`config.mk`:
```
export PLATFORM = ihp-sg13g2
export DESIGN_NAME = cfg_scanner_flat
export DESIGN_NICKNAME = d
export VERILOG_FILES = /design/src/rtl/cfg_scanner_if.sv /design/src/rtl/cfg_scanner.sv /design/src/flat_wrapper.sv
export SDC_FILE = /design/constraint.sdc
export NUM_CORES = 1
export LEC_CHECK = 0
export ABC_AREA = 1
export BUFFER_PORTS_ARGS = -buffer_cell sg13g2_buf_2
export CAP_MARGIN = 5
export CORE_MARGIN = 20
export CORE_UTILIZATION = 41
export CTS_BUF_LIST = sg13g2_buf_16
export CTS_CLUSTER_DIAMETER = 30
export CTS_CLUSTER_SIZE = 7
export DETAILED_ROUTE_END_ITERATION = 16
export PLACE_DENSITY = 0.59
export SYNTH_ARGS = -nofsm -noshare
export SYNTH_HDL_FRONTEND = slang
export SYNTH_SLANG_ARGS = --single-unit
```
`constraint.sdc`:
```
create_clock -name clk -period 1.6 [get_ports clk]
set_input_delay 0.24 -clock clk [delete_from_list [all_inputs] [get_ports clk]]
set_output_delay 0.24 -clock clk [all_outputs]
set_load 0.01 [all_outputs]
```
`src/rtl/cfg_scanner_if.sv`:
```
// cfg_scanner_if: config RAM read port shared between the scanner and the
// SPI bus FSM.
//   ram_addr  8b   RAM read address (scanner -> RAM)
//   ram_read  1b   RAM read strobe (scanner -> RAM)
//   ram_data  32b  read data, valid one cycle after ram_read (RAM -> scanner)
//   bus_busy  1b   high while the SPI bus FSM owns the RAM port
interface cfg_scanner_if;
  logic [7:0]  ram_addr;
  logic        ram_read;
  logic [31:0] ram_data;
  logic        bus_busy;

  modport master (
    output ram_addr, ram_read,
    input  ram_data, bus_busy
  );

  modport slave (
    input  ram_addr, ram_read,
    output ram_data, bus_busy
  );
endinterface

```
`src/rtl/cfg_scanner.sv`:
```
// cfg_scanner: periodically reads NWORDS consecutive config RAM words from
// BASE into a staging buffer and commits them atomically to the cfg outputs.
//   clk, rst_n  8 MHz clock, asynchronous active-low reset
//   ram         RAM read port (master side)
//   scan_now    one-cycle request to start a scan (honoured only when idle)
//   cfg0..cfg3  committed shadow config words (unused words stay 0)
//   cfg_update  one-cycle pulse after a commit that changed any word
//   scanning    high while a scan is in progress
module cfg_scanner #(
  parameter logic [7:0]  BASE   = 8'h00,
  parameter int unsigned NWORDS = 4,
  parameter int unsigned PERIOD = 8000
) (
  input  logic          clk,
  input  logic          rst_n,
  cfg_scanner_if.master ram,
  input  logic          scan_now,
  output logic [31:0]   cfg0,
  output logic [31:0]   cfg1,
  output logic [31:0]   cfg2,
  output logic [31:0]   cfg3,
  output logic          cfg_update,
  output logic          scanning
);

  localparam int unsigned   CW     = (PERIOD > 1) ? $clog2(PERIOD) : 1;
  localparam logic [CW-1:0] RELOAD = CW'(PERIOD - 1);
  localparam logic [1:0]    LAST   = 2'(NWORDS - 1);

  typedef enum logic [1:0] {IDLE, ISSUE, CAPTURE, COMMIT} state_t;

  state_t        state_q, state_d;
  logic [CW-1:0] cnt_q;
  logic [1:0]    idx_q;
  logic [31:0]   stage_q [4];
  logic [31:0]   cfg_q   [4];
  logic [7:0]    addr_q;
  logic [7:0]    cur_addr;
  logic          issue_go;
  logic          changed;
  logic          update_q;

  // 8-bit add wraps FF -> 00 naturally
  assign cur_addr = BASE + {6'd0, idx_q};
  assign issue_go = (state_q == ISSUE) && !ram.bus_busy;

  // Outside ISSUE the address holds the last one actually read
  assign ram.ram_read = issue_go;
  assign ram.ram_addr = (state_q == ISSUE) ? cur_addr : addr_q;

  assign scanning   = (state_q != IDLE);
  assign cfg_update = update_q;
  assign cfg0       = cfg_q[0];
  assign cfg1       = cfg_q[1];
  assign cfg2       = cfg_q[2];
  assign cfg3       = cfg_q[3];

  always_comb begin
    state_d = state_q;
    case (state_q)
      IDLE:    if (cnt_q == '0 || scan_now) state_d = ISSUE;
      ISSUE:   if (!ram.bus_busy) state_d = CAPTURE;
      CAPTURE: state_d = (idx_q == LAST) ? COMMIT : ISSUE;
      COMMIT:  state_d = IDLE;
      default: state_d = IDLE;
    endcase
  end

  always_comb begin
    changed = 1'b0;
    for (int unsigned i = 0; i < 4; i++) begin
      if (i < NWORDS && stage_q[i[1:0]] != cfg_q[i[1:0]]) changed = 1'b1;
    end
  end

  always_ff @(posedge clk or negedge rst_n) begin
    if (!rst_n) begin
      state_q  <= IDLE;
      cnt_q    <= RELOAD;
      idx_q    <= '0;
      addr_q   <= '0;
      update_q <= 1'b0;
      for (int unsigned i = 0; i < 4; i++) begin
        stage_q[i[1:0]] <= '0;
        cfg_q[i[1:0]]   <= '0;
      end
    end else begin
      state_q  <= state_d;
      update_q <= 1'b0;
      case (state_q)
        IDLE: begin
          if (cnt_q != '0 && !scan_now) cnt_q <= cnt_q - CW'(1);
        end
        ISSUE: begin
          if (issue_go) addr_q <= cur_addr;
        end
        CAPTURE: begin
          // Data is captured even if the bus is now busy: the read already happened
          stage_q[idx_q] <= ram.ram_data;
          if (idx_q != LAST) idx_q <= idx_q + 2'd1;
        end
        COMMIT: begin
          for (int unsigned i = 0; i < 4; i++) begin
            if (i < NWORDS) cfg_q[i[1:0]] <= stage_q[i[1:0]];
          end
          update_q <= changed;
          idx_q    <= '0;
          cnt_q    <= RELOAD;
        end
        default: ;
      endcase
    end
  end

endmodule
```
`src/flat_wrapper.sv`:
```
// flat-port wrapper written by rule: the top's interface ports become plain ports
module cfg_scanner_flat 
#(
  parameter logic [7:0]  BASE   = 8'h00,
  parameter int unsigned NWORDS = 4,
  parameter int unsigned PERIOD = 8000
)
  (clk, rst_n, scan_now, cfg0, cfg1, cfg2, cfg3, cfg_update, scanning, ram_ram_addr, ram_ram_read, ram_ram_data, ram_bus_busy);
  cfg_scanner_if ram_i ();
  input  logic clk;
  input  logic rst_n;
  input  logic scan_now;
  output logic [31:0] cfg0;
  output logic [31:0] cfg1;
  output logic [31:0] cfg2;
  output logic [31:0] cfg3;
  output logic cfg_update;
  output logic scanning;
  output wire logic [$bits(ram_i.ram_addr)-1:0] ram_ram_addr;
  output wire logic [$bits(ram_i.ram_read)-1:0] ram_ram_read;
  input wire logic [$bits(ram_i.ram_data)-1:0] ram_ram_data;
  input wire logic [$bits(ram_i.bus_busy)-1:0] ram_bus_busy;
  assign ram_ram_addr = ram_i.ram_addr;
  assign ram_ram_read = ram_i.ram_read;
  assign ram_i.ram_data = ram_ram_data;
  assign ram_i.bus_busy = ram_bus_busy;
  cfg_scanner #(.BASE(BASE), .NWORDS(NWORDS), .PERIOD(PERIOD)) u_core (.clk(clk), .rst_n(rst_n), .ram(ram_i), .scan_now(scan_now), .cfg0(cfg0), .cfg1(cfg1), .cfg2(cfg2), .cfg3(cfg3), .cfg_update(cfg_update), .scanning(scanning));
endmodule
```
==> flow_results.xml, run 1 <==
<?xml version="1.0" encoding="UTF-8"?>
<metrics>
  <group name="run_status">
    <metric name="run_status" unit="">complete, but fails checks</metric>
    <metric name="failed_checks" unit="">fanout limit</metric>
  </group>
  <group name="floorplanning">
    <metric name="design.die.area" unit="mm²">0.0746</metric>
    <metric name="row_count" unit="">60</metric>
    <metric name="die_y" unit="µm">273</metric>
    <metric name="taps" unit="">0</metric>
    <metric name="floorplan.die.width" unit="µm">273</metric>
    <metric name="core_area" unit="mm²">0.0528</metric>
    <metric name="initial_cell_density_of_the_core" unit="">0.422</metric>
    <metric name="design.portCount" unit="">175</metric>
  </group>
  <group name="sta">
    <metric name="final.setup.tns" unit="ns">0</metric>
    <metric name="slew_headroom" unit="">0.823</metric>
    <metric name="maxClockFrequency" unit="MHz">700</metric>
    <metric name="fanout_violations" unit="">1</metric>
    <metric name="hold_viol_final" unit="">0</metric>
    <metric name="final.period_utilization" unit="">0.893</metric>
    <metric name="shortest_clock_period_the_worst_path_allows_after_layout" unit="ns">1.43</metric>
    <metric name="worstMarginPinSlew" unit="ns">0.445</metric>
    <metric name="timing_max_transition_violations_final" unit="">0</metric>
    <metric name="setup-violations-final" unit="">0</metric>
    <metric name="rsz0062_at_grt" unit="">false</metric>
    <metric name="final_skew" unit="ns">0.00781</metric>
  </group>
  <group name="power_and_ir_drop">
    <metric name="comb_power_share" unit="">0.204</metric>
    <metric name="sequentialPowerShare" unit="">0.447</metric>
    <metric name="power_switching_share" unit="">0.263</metric>
    <metric name="power_leakage" unit="nW">1700</metric>
    <metric name="power_frac_clock" unit="">0.349</metric>
    <metric name="ir_drop" unit="V">0.0306</metric>
    <metric name="totalPowerFinal" unit="mW">35.4</metric>
    <metric name="cellInternalPower" unit="mW">26.1</metric>
    <metric name="p_sw" unit="mW">9.31</metric>
    <metric name="pwr_density" unit="mW/mm²">1200</metric>
  </group>
  <group name="synthesis">
    <metric name="yosysWarnings" unit="">1</metric>
    <metric name="netlist-cell-type-count" unit="">27</metric>
    <metric name="ys_ff_latch" unit="">276</metric>
    <metric name="syn_inst" unit="">1254</metric>
    <metric name="syn_avg_cell_area" unit="µm²">17.8</metric>
    <metric name="synth_sequential_area_ratio" unit="">0.607</metric>
    <metric name="synth_flop_cell" unit="">sg13g2_dfrbpq_1</metric>
    <metric name="post_synth_instance_area" unit="mm²">0.0223</metric>
  </group>
  <group name="clocking">
    <metric name="numCtsBuffers" unit="">95</metric>
    <metric name="insertion_delay" unit="ns">0.31</metric>
    <metric name="path_clk_slew" unit="ns">0.02</metric>
    <metric name="cts.htree.levels" unit="">4</metric>
    <metric name="cts_buffer_depth" unit="">3</metric>
    <metric name="cts-resized-gates" unit="">0</metric>
    <metric name="cts.sinks" unit="">276</metric>
    <metric name="cts-root-buf" unit="">sg13g2_buf_16</metric>
    <metric name="cts_tree" unit="">built</metric>
  </group>
  <group name="setup_path">
    <metric name="worstReg2RegStart" unit="">u_core.cnt_q[0]</metric>
    <metric name="r2r_slack" unit="ns">0.17</metric>
    <metric name="critPathLaunchType" unit="">register</metric>
    <metric name="end_kind" unit="">register</metric>
    <metric name="crit-reg2reg-capture" unit="">u_core.cnt_q[7]</metric>
    <metric name="critical_path_arrival" unit="ns">1.62</metric>
    <metric name="criticalPathCategory" unit="">reg2reg</metric>
    <metric name="critical_path_required" unit="ns">1.79</metric>
    <metric name="crit_fanout" unit="">7</metric>
    <metric name="r2r.worst_path.cells" unit="">9</metric>
  </group>
  <group name="global_route">
    <metric name="grtUsageTotal" unit="">0.0935</metric>
    <metric name="pin_count_of_the_biggest_net_entering_global_routing" unit="">17</metric>
    <metric name="grt_use_metal3" unit="">0.150</metric>
    <metric name="grt_util_metal4" unit="">0.00104</metric>
    <metric name="globalRoutemetal2Util" unit="">0.231</metric>
    <metric name="grt_antenna_before_repair" unit="">0</metric>
    <metric name="grt_overflow_total" unit="">0</metric>
    <metric name="via_count_of_the_first_global_routing_pass" unit="">10300</metric>
    <metric name="first_pass_grt_wire_length" unit="µm">77800</metric>
    <metric name="grt.busiest_layer" unit="">Metal2</metric>
  </group>
  <group name="route">
    <metric name="via_per_inst" unit="">6.02</metric>
    <metric name="via_count" unit="">10000</metric>
    <metric name="final_antenna_net_count" unit="">0</metric>
    <metric name="number_of_drc_violations_after_detailed_routing_iteration_0" unit="">473</metric>
    <metric name="drc_markers" unit="">0</metric>
    <metric name="drt-wirelength-per-cell" unit="µm">32.3</metric>
    <metric name="first_pass_iters" unit="">5</metric>
    <metric name="drt-total-wl" unit="µm">53800</metric>
  </group>
  <group name="cells_and_area">
    <metric name="fillerInstances" unit="">2829</metric>
    <metric name="final_common_cell" unit="">sg13g2_dfrbpq_1</metric>
    <metric name="layout_common_cells" unit="">sg13g2_dfrbpq_1, sg13g2_nand2_1, sg13g2_o21ai_1, sg13g2_inv_1, sg13g2_buf_2</metric>
    <metric name="post_route_cells_drive_above_1_share" unit="">0.201</metric>
    <metric name="count_of_antenna_diodes_in_the_layout" unit="">0</metric>
    <metric name="multiInputGateArea" unit="mm²">0.00734</metric>
    <metric name="layout.area.seq" unit="mm²">0.0135</metric>
    <metric name="layout.core_utilization" unit="">0.557</metric>
    <metric name="fin_nets" unit="">1645</metric>
    <metric name="layout-area-overhead-vs-synth" unit="%">31.9</metric>
  </group>
  <group name="job">
    <metric name="max_cap_violation_count" unit="">0</metric>
  </group>
  <group name="place">
    <metric name="placement.io_buffers" unit="">168</metric>
    <metric name="detailed_place_hpwl" unit="µm">41800</metric>
    <metric name="place.gp.congestion" unit="">0.506</metric>
  </group>
  <group name="hold_path">
    <metric name="timing.hold.worst_endpoint" unit="">u_core.state_q[0]</metric>
    <metric name="holdCritStartpoint" unit="">ram_bus_busy</metric>
    <metric name="worst_hold_path_type" unit="">in2reg</metric>
    <metric name="timing.hold.worst_path_depth" unit="">3</metric>
  </group>
</metrics>
[Yosys cell counts, types with 5 or more instances]
library cell,instances,area share
sg13g2_dfrbpq_1,276,0.61
sg13g2_nand2_1,230,0.075
sg13g2_o21ai_1,195,0.079
sg13g2_inv_1,171,0.042
sg13g2_a22oi_1,58,0.028
sg13g2_mux2_1,58,0.047
sg13g2_buf_1,57,0.019
sg13g2_xor2_1,46,0.030
sg13g2_nor2_1,36,0.012
sg13g2_nand4_1,23,0.011
sg13g2_nand3_1,19,0.0077
sg13g2_a21oi_1,18,0.0073
sg13g2_nor4_1,16,0.0078
sg13g2_xnor2_1,16,0.010
sg13g2_nand2b_1,12,0.0049
sg13g2_nor2b_1,5,0.0020
[cells by family (layout without fill, tap and decap cells)]
| kind of cell | count (synthesis) | after routing | synth area share |
|---|---|---|---|
| AOI/OAI and AO/OA | 273 | 273 | 0.116 |
| buffers and inverters | 233 | 640 | 0.0637 |
| other | 1 | 6 | 0.000326 |
| xor gates and xnor gates | 62 | 62 | 0.0404 |
| and+or+nand+nor | 351 | 351 | 0.126 |
| muxes | 58 | 58 | 0.0472 |
| DFF | 276 | 276 | 0.607 |
[state kept, by name, indices dropped and copies added (netlist names), 13 cells and up]
signal / flops
u_core.cfg1: 32
u_core.cfg3: 32
u_core.cnt_q: 13
u_core.stage_q: 128
u_core.cfg0: 32
u_core.cfg2: 32
[critical path, stage by stage (launching register included)]
cell and delay (ns):
sg13g2_dfrbpq_1 0.21, sg13g2_nand3_1 0.16, sg13g2_nor3_2 0.14, sg13g2_nand4_1 0.16
sg13g2_nor3_2 0.11, sg13g2_nand4_1 0.15, sg13g2_nand2_2 0.10, sg13g2_buf_2 0.13
sg13g2_nand3_1 0.09, sg13g2_nand2_1 0.05
[worst max path at each step]
stage	slack [ns]	startpoint	cells past startpoint	to
finish	0.17	u_core.cnt_q[0]	9	u_core.cnt_q[7]
CTS	0.08	u_core.cnt_q[1]	9	u_core.cnt_q[7]
detailed placement	0.08	u_core.cnt_q[1]	9	u_core.cnt_q[7]
global placement	0.18	u_core.cnt_q[1]	9	u_core.cnt_q[9]
floorplan	0.22	u_core.cnt_q[1]	11	u_core.cnt_q[3]
global route	0.05	u_core.state_q[0]	5	ram_ram_read
[per-stage QoR]
step | worst slack (ns) | cells | hold slack (ns) | cell area, µm²
final | 0.171 | 1666 | 0.156 | 29400
after global routing | 0.0507 | 1666 | 0.141 | 29400
after CTS | 0.0835 | 1660 | 0.122 | 29400
after detailed placement | 0.0839 | 1506 | 0.283 | 24500
after global placement | 0.183 | 1505 | 0.279 | 24500
after floorplan | 0.218 | 1259 | 0.268 | 22300
[power by group through the flow]
stage / Combinational, mW / Sequential (mW) / Clock, mW
after global placement: 7.16 / 15.8 / 0
final: 7.22 / 15.8 / 12.4
after global routing: 8.07 / 16.1 / 12.7
after floorplan: 3.98 / 15.5 / 0
after detailed placement: 7.23 / 15.9 / 0
after CTS: 7.32 / 15.8 / 12.4
[final cells by class]
cell class | count | share of cell area
flip-flops and latches | 276 | 0.460
inverters | 172 | 0.0319
clock inverters | 56 | 0.0148
tie cells | 6 | 0.00148
repair buffers | 314 | 0.0911
multi-input cells | 744 | 0.250
clock buffers | 98 | 0.151
[metal layers]
metal / vias to the layer above / wire [µm]
Metal1: 5134 / -
Metal2: 4694 / 28300
Metal3: 198 / 23900
Metal4: 2 / 1510
Metal5: - / 0
[repair_timing]
action	CTS	global route
setup buffers	0	6
hold buffers	0	0
endpoints found under the setup margin	0	7
Power figures use the tool's default switching activity.
==> inputs of run 2 (changes only) <==
==> constraint.sdc (replaced) <==
create_clock -name clk -period 1.6 [get_ports clk]
set_input_delay 0.32 -clock clk [delete_from_list [all_inputs] [get_ports clk]]
set_output_delay 0.32 -clock clk [all_outputs]
set_load 0.01 [all_outputs]
==> run 2 against run 1 <==
  * The flow still finishes with violations (fanout limit)
  * Setup slack got worse by 0.041 ns
  * Utilization increased by 1.5 points
  * Sequential share of layout area decreased by 1.2 points
  * Clock skew increased by 0.013 ns
  * Sequential power about the same
==> flow_results.xml, run 2 (synthesis gave the netlist of run 1 again) <==
<?xml version="1.0" encoding="UTF-8"?>
<metrics>
  <group name="clocking">
    <metric name="cts_tree" unit="">built</metric>
    <metric name="cts.sinks" unit="">276</metric>
    <metric name="cts-root-buf" unit="">sg13g2_buf_16</metric>
    <metric name="numCtsBuffers" unit="">98</metric>
    <metric name="cts.htree.levels" unit="">4</metric>
    <metric name="cts_buffer_depth" unit="">3</metric>
    <metric name="insertion_delay" unit="ns">0.33</metric>
    <metric name="cts_hold_buffers" unit="">0</metric>
    <metric name="path_clk_slew" unit="ns">0.02</metric>
  </group>
  <group name="power_and_ir_drop">
    <metric name="power_leakage" unit="nW">1680</metric>
    <metric name="pwr_density" unit="mW/mm²">1230</metric>
    <metric name="ir_drop" unit="V">0.0354</metric>
  </group>
  <group name="job">
    <metric name="max_cap_violation_count" unit="">0</metric>
  </group>
  <group name="cells_and_area">
    <metric name="layout_common_cells" unit="">sg13g2_dfrbpq_1, sg13g2_nand2_1, sg13g2_o21ai_1, sg13g2_inv_1, sg13g2_buf_2</metric>
    <metric name="layout-area-overhead-vs-synth" unit="%">35.5</metric>
    <metric name="layout.core_utilization" unit="">0.572</metric>
    <metric name="fin_nets" unit="">1654</metric>
    <metric name="count_of_antenna_diodes_in_the_layout" unit="">0</metric>
    <metric name="fillerInstances" unit="">2760</metric>
    <metric name="post_route_cells_drive_above_1_share" unit="">0.209</metric>
    <metric name="largest_register_ffs" unit="">128</metric>
    <metric name="top_register" unit="">u_core.stage_q</metric>
    <metric name="layout.area.seq" unit="mm²">0.0135</metric>
    <metric name="final_common_cell" unit="">sg13g2_dfrbpq_1</metric>
    <metric name="multiInputGateArea" unit="mm²">0.00734</metric>
    <metric name="final_cell_area" unit="mm²">0.0302</metric>
  </group>
  <group name="sta">
    <metric name="fanout_violations" unit="">1</metric>
    <metric name="final_skew" unit="ns">0.0212</metric>
    <metric name="timing_max_transition_violations_final" unit="">0</metric>
    <metric name="final.period_utilization" unit="">0.919</metric>
    <metric name="worstMarginPinSlew" unit="ns">0.387</metric>
    <metric name="slew_headroom" unit="">0.845</metric>
    <metric name="hold_viol_final" unit="">0</metric>
    <metric name="shortest_clock_period_the_worst_path_allows_after_layout" unit="ns">1.47</metric>
    <metric name="layout_setup_ws" unit="ns">0.130</metric>
    <metric name="setup-violations-final" unit="">0</metric>
    <metric name="maxClockFrequency" unit="MHz">680</metric>
  </group>
  <group name="global_route">
    <metric name="grt_overflow_total" unit="">0</metric>
    <metric name="first_pass_grt_wire_length" unit="µm">79100</metric>
    <metric name="grt_antenna_before_repair" unit="">0</metric>
    <metric name="via_count_of_the_first_global_routing_pass" unit="">10400</metric>
    <metric name="grtUsageTotal" unit="">0.0944</metric>
    <metric name="pin_count_of_the_biggest_net_entering_global_routing" unit="">17</metric>
  </group>
  <group name="floorplanning">
    <metric name="core_area" unit="mm²">0.0528</metric>
    <metric name="initial_cell_density_of_the_core" unit="">0.422</metric>
    <metric name="design.portCount" unit="">175</metric>
    <metric name="die_y" unit="µm">273</metric>
    <metric name="design.die.area" unit="mm²">0.0746</metric>
    <metric name="row_count" unit="">60</metric>
    <metric name="taps" unit="">0</metric>
    <metric name="floorplan.die.width" unit="µm">273</metric>
  </group>
  <group name="hold_path">
    <metric name="timing.hold.worst_path_depth" unit="">3</metric>
    <metric name="worst_hold_path_type" unit="">in2reg</metric>
  </group>
  <group name="route">
    <metric name="highest_layer" unit="">Metal4</metric>
    <metric name="via_count" unit="">10100</metric>
    <metric name="drc_markers" unit="">0</metric>
    <metric name="number_of_drc_violations_after_detailed_routing_iteration_0" unit="">506</metric>
    <metric name="wirelength_metal2" unit="µm">28800</metric>
    <metric name="drt-total-wl" unit="µm">53800</metric>
    <metric name="routed-wl-metal4" unit="µm">915</metric>
    <metric name="metal3RoutedLength" unit="µm">24100</metric>
    <metric name="via_per_inst" unit="">6.01</metric>
    <metric name="drt-wirelength-per-cell" unit="µm">31.9</metric>
    <metric name="first_pass_iters" unit="">4</metric>
    <metric name="final_antenna_net_count" unit="">0</metric>
  </group>
  <group name="setup_path">
    <metric name="r2r.worst_path.cells" unit="">9</metric>
    <metric name="critical_path_required" unit="ns">1.79</metric>
    <metric name="critPathLaunchType" unit="">register</metric>
    <metric name="crit_fanout" unit="">5</metric>
    <metric name="end_kind" unit="">register</metric>
    <metric name="criticalPathCategory" unit="">reg2reg</metric>
    <metric name="critical_path_arrival" unit="ns">1.66</metric>
  </group>
  <group name="place">
    <metric name="place.gp.congestion" unit="">0.506</metric>
    <metric name="pre_cts_ws" unit="ns">0.106</metric>
    <metric name="placed_area" unit="mm²">0.0246</metric>
    <metric name="placement.io_buffers" unit="">168</metric>
    <metric name="detailed_place_hpwl" unit="µm">41700</metric>
  </group>
  <group name="run_status">
    <metric name="run_status" unit="">complete, but fails checks</metric>
    <metric name="failed_checks" unit="">fanout limit</metric>
  </group>
</metrics>
## run 2: cell types whose count changed in the layout (fill, tap and decap cells not counted)
cell,delta
sg13g2_nor2_2,+1
sg13g2_buf_16,+17
sg13g2_inv_1,+1
sg13g2_buf_2,+3
sg13g2_buf_1,+2
sg13g2_inv_4,-11
sg13g2_buf_4,-2
sg13g2_buf_8,+3
sg13g2_inv_2,+6
sg13g2_nor2_1,-1
## run 2: worst paths after layout
kind                                      start                 end  slack, ns
worst max-delay path            u_core.cnt_q[1]     u_core.cnt_q[9]       0.13
worst max register to register  u_core.cnt_q[1]     u_core.cnt_q[9]       0.13
worst min register to register  u_core.cnt_q[7]     u_core.cnt_q[7]       0.29
min in group asynchronous                 rst_n  u_core.stage_q[23]       0.29
worst min-delay path               ram_bus_busy   u_core.state_q[0]       0.24
max in group asynchronous                 rst_n     u_core.cfg1[25]       0.85
## run 2: stage by stage
stage	setup TNS, ns	hold slack (ns)	total power [mW]	instances
floorplan	0	0.268	19.4	1259
global placement	0	0.279	22.9	1516
detailed placement	0	0.287	23.1	1516
CTS	0	0.202	37.2	1683
global route	-0.0483	0.197	38.7	1685
finish	0	0.239	37.1	1685
## run 2: cell type report
| type | count | area share |
|---|---|---|
| repair buffers | 320 | 0.0915 |
| clock inverters | 52 | 0.0121 |
| tie cells | 6 | 0.00144 |
| multi-input cells | 744 | 0.243 |
| inverters | 172 | 0.0311 |
| flip-flops and latches | 276 | 0.448 |
| clock buffers | 115 | 0.173 |
## run 2: layer usage
layer   vias to the layer above  global-route usage
Metal3                      169               0.153
Metal4                        0                   0
Metal2                     4780               0.233
Metal1                     5172                   -
Metal5                        -                   0
## run 2: worst max-delay path, cell delays in order (launching register included)
cell             delay, ns
sg13g2_dfrbpq_1       0.21
sg13g2_nand3_1        0.16
sg13g2_nor3_2         0.15
sg13g2_nand4_1        0.17
sg13g2_nor3_2         0.12
sg13g2_nand4_1        0.17
sg13g2_nand2_2        0.11
sg13g2_buf_1          0.13
sg13g2_nand3_1        0.09
sg13g2_nand2_1        0.04
## run 2: timing repair
| item | 4_1_cts | 5_1_grt |
|---|---|---|
| endpoints found under the setup margin | 0 | 12 |
| setup buffers | 0 | 2 |
| resized for setup | 0 | 2 |
## run 2: power breakdown
group | internal [mW] | total (mW) | switching, mW
logic | 3.24 | 7.25 | 4.01
registers | 13.8 | 15.8 | 2.03
clock network | 10.5 | 14.1 | 3.53
==> inputs of run 3 (changes only) <==
--- a/config.mk
+++ b/config.mk
@@ -17,2 +17,3 @@
 export PLACE_DENSITY = 0.59
+export SLEW_MARGIN = 15
 export SYNTH_ARGS = -nofsm -noshare
==> constraint.sdc (replaced) <==
create_clock -name clk -period 1.6 [get_ports clk]
set_input_delay 0.08 -clock clk [delete_from_list [all_inputs] [get_ports clk]]
set_output_delay 0.08 -clock clk [all_outputs]
set_load 0.01 [all_outputs]
==> run 3 against run 2 <==
  * The flow still finishes with violations (fanout limit)
  * Clock power about the same
  * Design area up 0.41%
  * Clock skew down 0.0073 ns
  * Critical path depth unchanged
  * Clock-buffer cell count decreased by 2
  * Utilization grew 0.24 points
  * Via count grew 0.30%
  * Combinational power grew 2%
  * Die area unchanged
==> flow_results.xml, run 3 (synthesis gave the netlist of run 1 again) <==
<?xml version="1.0" encoding="UTF-8"?>
<metrics>
  <group name="clocking">
    <metric name="cts-resized-gates" unit="">0</metric>
    <metric name="insertion_delay" unit="ns">0.32</metric>
    <metric name="cts_buffer_depth" unit="">3</metric>
    <metric name="numCtsBuffers" unit="">100</metric>
    <metric name="cts_tree" unit="">built</metric>
    <metric name="path_clk_slew" unit="ns">0.02</metric>
    <metric name="cts-root-buf" unit="">sg13g2_buf_16</metric>
    <metric name="cts.sinks" unit="">276</metric>
    <metric name="cts.htree.levels" unit="">4</metric>
  </group>
  <group name="sta">
    <metric name="setup-violations-final" unit="">0</metric>
    <metric name="hold_viol_final" unit="">0</metric>
    <metric name="final.setup.tns" unit="ns">0</metric>
    <metric name="maxClockFrequency" unit="MHz">680</metric>
    <metric name="shortest_clock_period_the_worst_path_allows_after_layout" unit="ns">1.47</metric>
    <metric name="final.period_utilization" unit="">0.919</metric>
    <metric name="worstMarginPinSlew" unit="ns">0.442</metric>
    <metric name="slew_headroom" unit="">0.824</metric>
    <metric name="timing_max_transition_violations_final" unit="">0</metric>
    <metric name="fanout_violations" unit="">1</metric>
    <metric name="final_skew" unit="ns">0.0139</metric>
  </group>
  <group name="cells_and_area">
    <metric name="layout.area.seq" unit="mm²">0.0135</metric>
    <metric name="layout-area-overhead-vs-synth" unit="%">36.0</metric>
    <metric name="fin_nets" unit="">1661</metric>
    <metric name="multiInputGateArea" unit="mm²">0.00734</metric>
    <metric name="largest_register_ffs" unit="">128</metric>
    <metric name="post_route_cells_drive_above_1_share" unit="">0.213</metric>
    <metric name="final_cell_count_no_fill" unit="">1693</metric>
    <metric name="fillerInstances" unit="">2754</metric>
    <metric name="final_cell_area" unit="mm²">0.0303</metric>
    <metric name="count_of_antenna_diodes_in_the_layout" unit="">0</metric>
    <metric name="layout_common_cells" unit="">sg13g2_dfrbpq_1, sg13g2_nand2_1, sg13g2_o21ai_1, sg13g2_inv_1, sg13g2_buf_2</metric>
    <metric name="top_register" unit="">u_core.stage_q</metric>
    <metric name="final_common_cell" unit="">sg13g2_dfrbpq_1</metric>
    <metric name="layout.core_utilization" unit="">0.574</metric>
  </group>
  <group name="setup_path">
    <metric name="r2r.worst_path.cells" unit="">9</metric>
    <metric name="critical_path_arrival" unit="ns">1.66</metric>
    <metric name="critical_path.n_buffers_inverters" unit="">2</metric>
    <metric name="worst_path_max_delay_cell" unit="">sg13g2_dfrbpq_1</metric>
    <metric name="critical_path.max_stage_delay" unit="ns">0.21</metric>
    <metric name="critical_path_required" unit="ns">1.79</metric>
    <metric name="critPathTopFamily" unit="">simple AND/OR/NAND/NOR gates</metric>
    <metric name="critPathLaunchType" unit="">register</metric>
    <metric name="criticalPathCategory" unit="">reg2reg</metric>
    <metric name="crit_fanout" unit="">5</metric>
    <metric name="crit-reg2reg-capture" unit="">u_core.cnt_q[1]</metric>
    <metric name="end_kind" unit="">register</metric>
    <metric name="worst_setup_path_startpoint" unit="">u_core.cnt_q[0]</metric>
    <metric name="cp_common_cell" unit="">sg13g2_nand4_1</metric>
    <metric name="r2r_slack" unit="ns">0.13</metric>
    <metric name="cp_cell_sequence" unit="">nand3_1 -&gt; nor3_2 -&gt; nand4_1 -&gt; nor3_2 -&gt; nand4_1 -&gt; buf_1 -&gt; buf_1 -&gt; nand4_1 -&gt; nand2_1</metric>
    <metric name="worstReg2RegStart" unit="">u_core.cnt_q[0]</metric>
  </group>
  <group name="route">
    <metric name="metal3RoutedLength" unit="µm">23900</metric>
    <metric name="first_pass_iters" unit="">5</metric>
    <metric name="drt-wirelength-per-cell" unit="µm">32.0</metric>
    <metric name="number_of_drc_violations_after_detailed_routing_iteration_0" unit="">524</metric>
    <metric name="wirelength_metal2" unit="µm">28600</metric>
    <metric name="via_per_inst" unit="">6.00</metric>
    <metric name="via_count" unit="">10200</metric>
    <metric name="drt-total-wl" unit="µm">54100</metric>
    <metric name="routed-wl-metal4" unit="µm">1650</metric>
    <metric name="final_antenna_net_count" unit="">0</metric>
    <metric name="drc_markers" unit="">0</metric>
    <metric name="highest_layer" unit="">Metal4</metric>
  </group>
  <group name="floorplanning">
    <metric name="die_y" unit="µm">273</metric>
    <metric name="design.die.area" unit="mm²">0.0746</metric>
    <metric name="row_count" unit="">60</metric>
    <metric name="floorplan.die.width" unit="µm">273</metric>
    <metric name="initial_cell_density_of_the_core" unit="">0.422</metric>
    <metric name="core_area" unit="mm²">0.0528</metric>
    <metric name="taps" unit="">0</metric>
    <metric name="design.portCount" unit="">175</metric>
  </group>
  <group name="power_and_ir_drop">
    <metric name="ir_drop" unit="V">0.0250</metric>
    <metric name="totalPowerFinal" unit="mW">37.2</metric>
    <metric name="pwr_density" unit="mW/mm²">1230</metric>
    <metric name="power_leakage" unit="nW">1680</metric>
  </group>
  <group name="run_status">
    <metric name="run_status" unit="">complete, but fails checks</metric>
    <metric name="failed_checks" unit="">fanout limit</metric>
  </group>
  <group name="global_route">
    <metric name="via_count_of_the_first_global_routing_pass" unit="">10400</metric>
    <metric name="pin_count_of_the_biggest_net_entering_global_routing" unit="">17</metric>
    <metric name="first_pass_grt_wire_length" unit="µm">78700</metric>
    <metric name="grt_antenna_before_repair" unit="">0</metric>
    <metric name="grt_overflow_total" unit="">0</metric>
    <metric name="grtUsageTotal" unit="">0.0944</metric>
  </group>
  <group name="place">
    <metric name="place.gp.congestion" unit="">0.506</metric>
    <metric name="placement.io_buffers" unit="">168</metric>
    <metric name="detailed_place_hpwl" unit="µm">41900</metric>
    <metric name="placed_cells_incl_taps" unit="">1513</metric>
    <metric name="placed_area" unit="mm²">0.0246</metric>
  </group>
  <group name="hold_path">
    <metric name="worst_hold_path_type" unit="">in2reg</metric>
    <metric name="timing.hold.worst_path_depth" unit="">3</metric>
    <metric name="timing.hold.worst_endpoint" unit="">u_core.stage_q[84]</metric>
    <metric name="holdCritStartpoint" unit="">ram_ram_data[20]</metric>
  </group>
  <group name="job">
    <metric name="max_cap_violation_count" unit="">0</metric>
  </group>
</metrics>
==> run 3: changes by cell type in the layout (fill, tap and decap cells not counted), moves of 2 or more <==
cell / before / now
sg13g2_inv_4: 6 / 17
sg13g2_inv_2: 28 / 23
sg13g2_buf_1: 123 / 119
sg13g2_dlygate4sd3_1: 0 / 4
sg13g2_buf_4: 2 / 5
sg13g2_buf_8: 5 / 8
sg13g2_buf_16: 115 / 113
==> run 3: metal layers <==
metal,vias to the layer above,GRT usage
Metal5,-,0
Metal4,0,0.00493
Metal3,189,0.150
Metal2,4772,0.231
Metal1,5190,-
==> run 3: worst max-delay path by stage <==
stage | to | slack, ns | cells after the start
floorplan | u_core.cnt_q[3] | 0.22 | 11
global placement | u_core.cnt_q[5] | 0.19 | 9
detailed placement | u_core.cnt_q[3] | 0.09 | 9
CTS | u_core.cnt_q[10] | 0.08 | 9
global route | u_core.cnt_q[1] | -0.006 | 9
finish | u_core.cnt_q[1] | 0.13 | 9
==> run 3: area by class of cell <==
class                      count  area share
clock buffer                 113       0.169
inverter                     172      0.0309
sequential                   276       0.446
clock inverter                57      0.0146
timing repair buffer         325      0.0958
multi-input combinational    744       0.242
tie                            6     0.00144
==> run 3: tightest hold or removal path, cell delays in order <==
cell and delay [ns]:
sg13g2_buf_2 0.06, sg13g2_inv_1 0.10, sg13g2_o21ai_1 0.09
==> run 3: timing repair <==
| action | CTS | global route |
|---|---|---|
| endpoints found under the hold margin | 9 | 2 |
| hold buffers | 3 | 1 |
| setup buffers | 0 | 6 |
| endpoints found under the setup margin | 0 | 10 |
==> run 3: where the power goes <==
group	switching (mW)	internal, mW	total (mW)
combinational	4.04	3.32	7.36
sequential	2.03	13.8	15.8
clock	3.56	10.4	14.0
total	9.64	27.5	37.2
==> run 3: stage by stage <==
step / hold WS [ns] / worst slack, ns
after floorplan: 0.177 / 0.218
after global placement: 0.279 / 0.194
after detailed placement: 0.281 / 0.0935
after CTS: 0.00289 / 0.0772
after global routing: 0.00126 / -0.00568
final: 0.0392 / 0.129
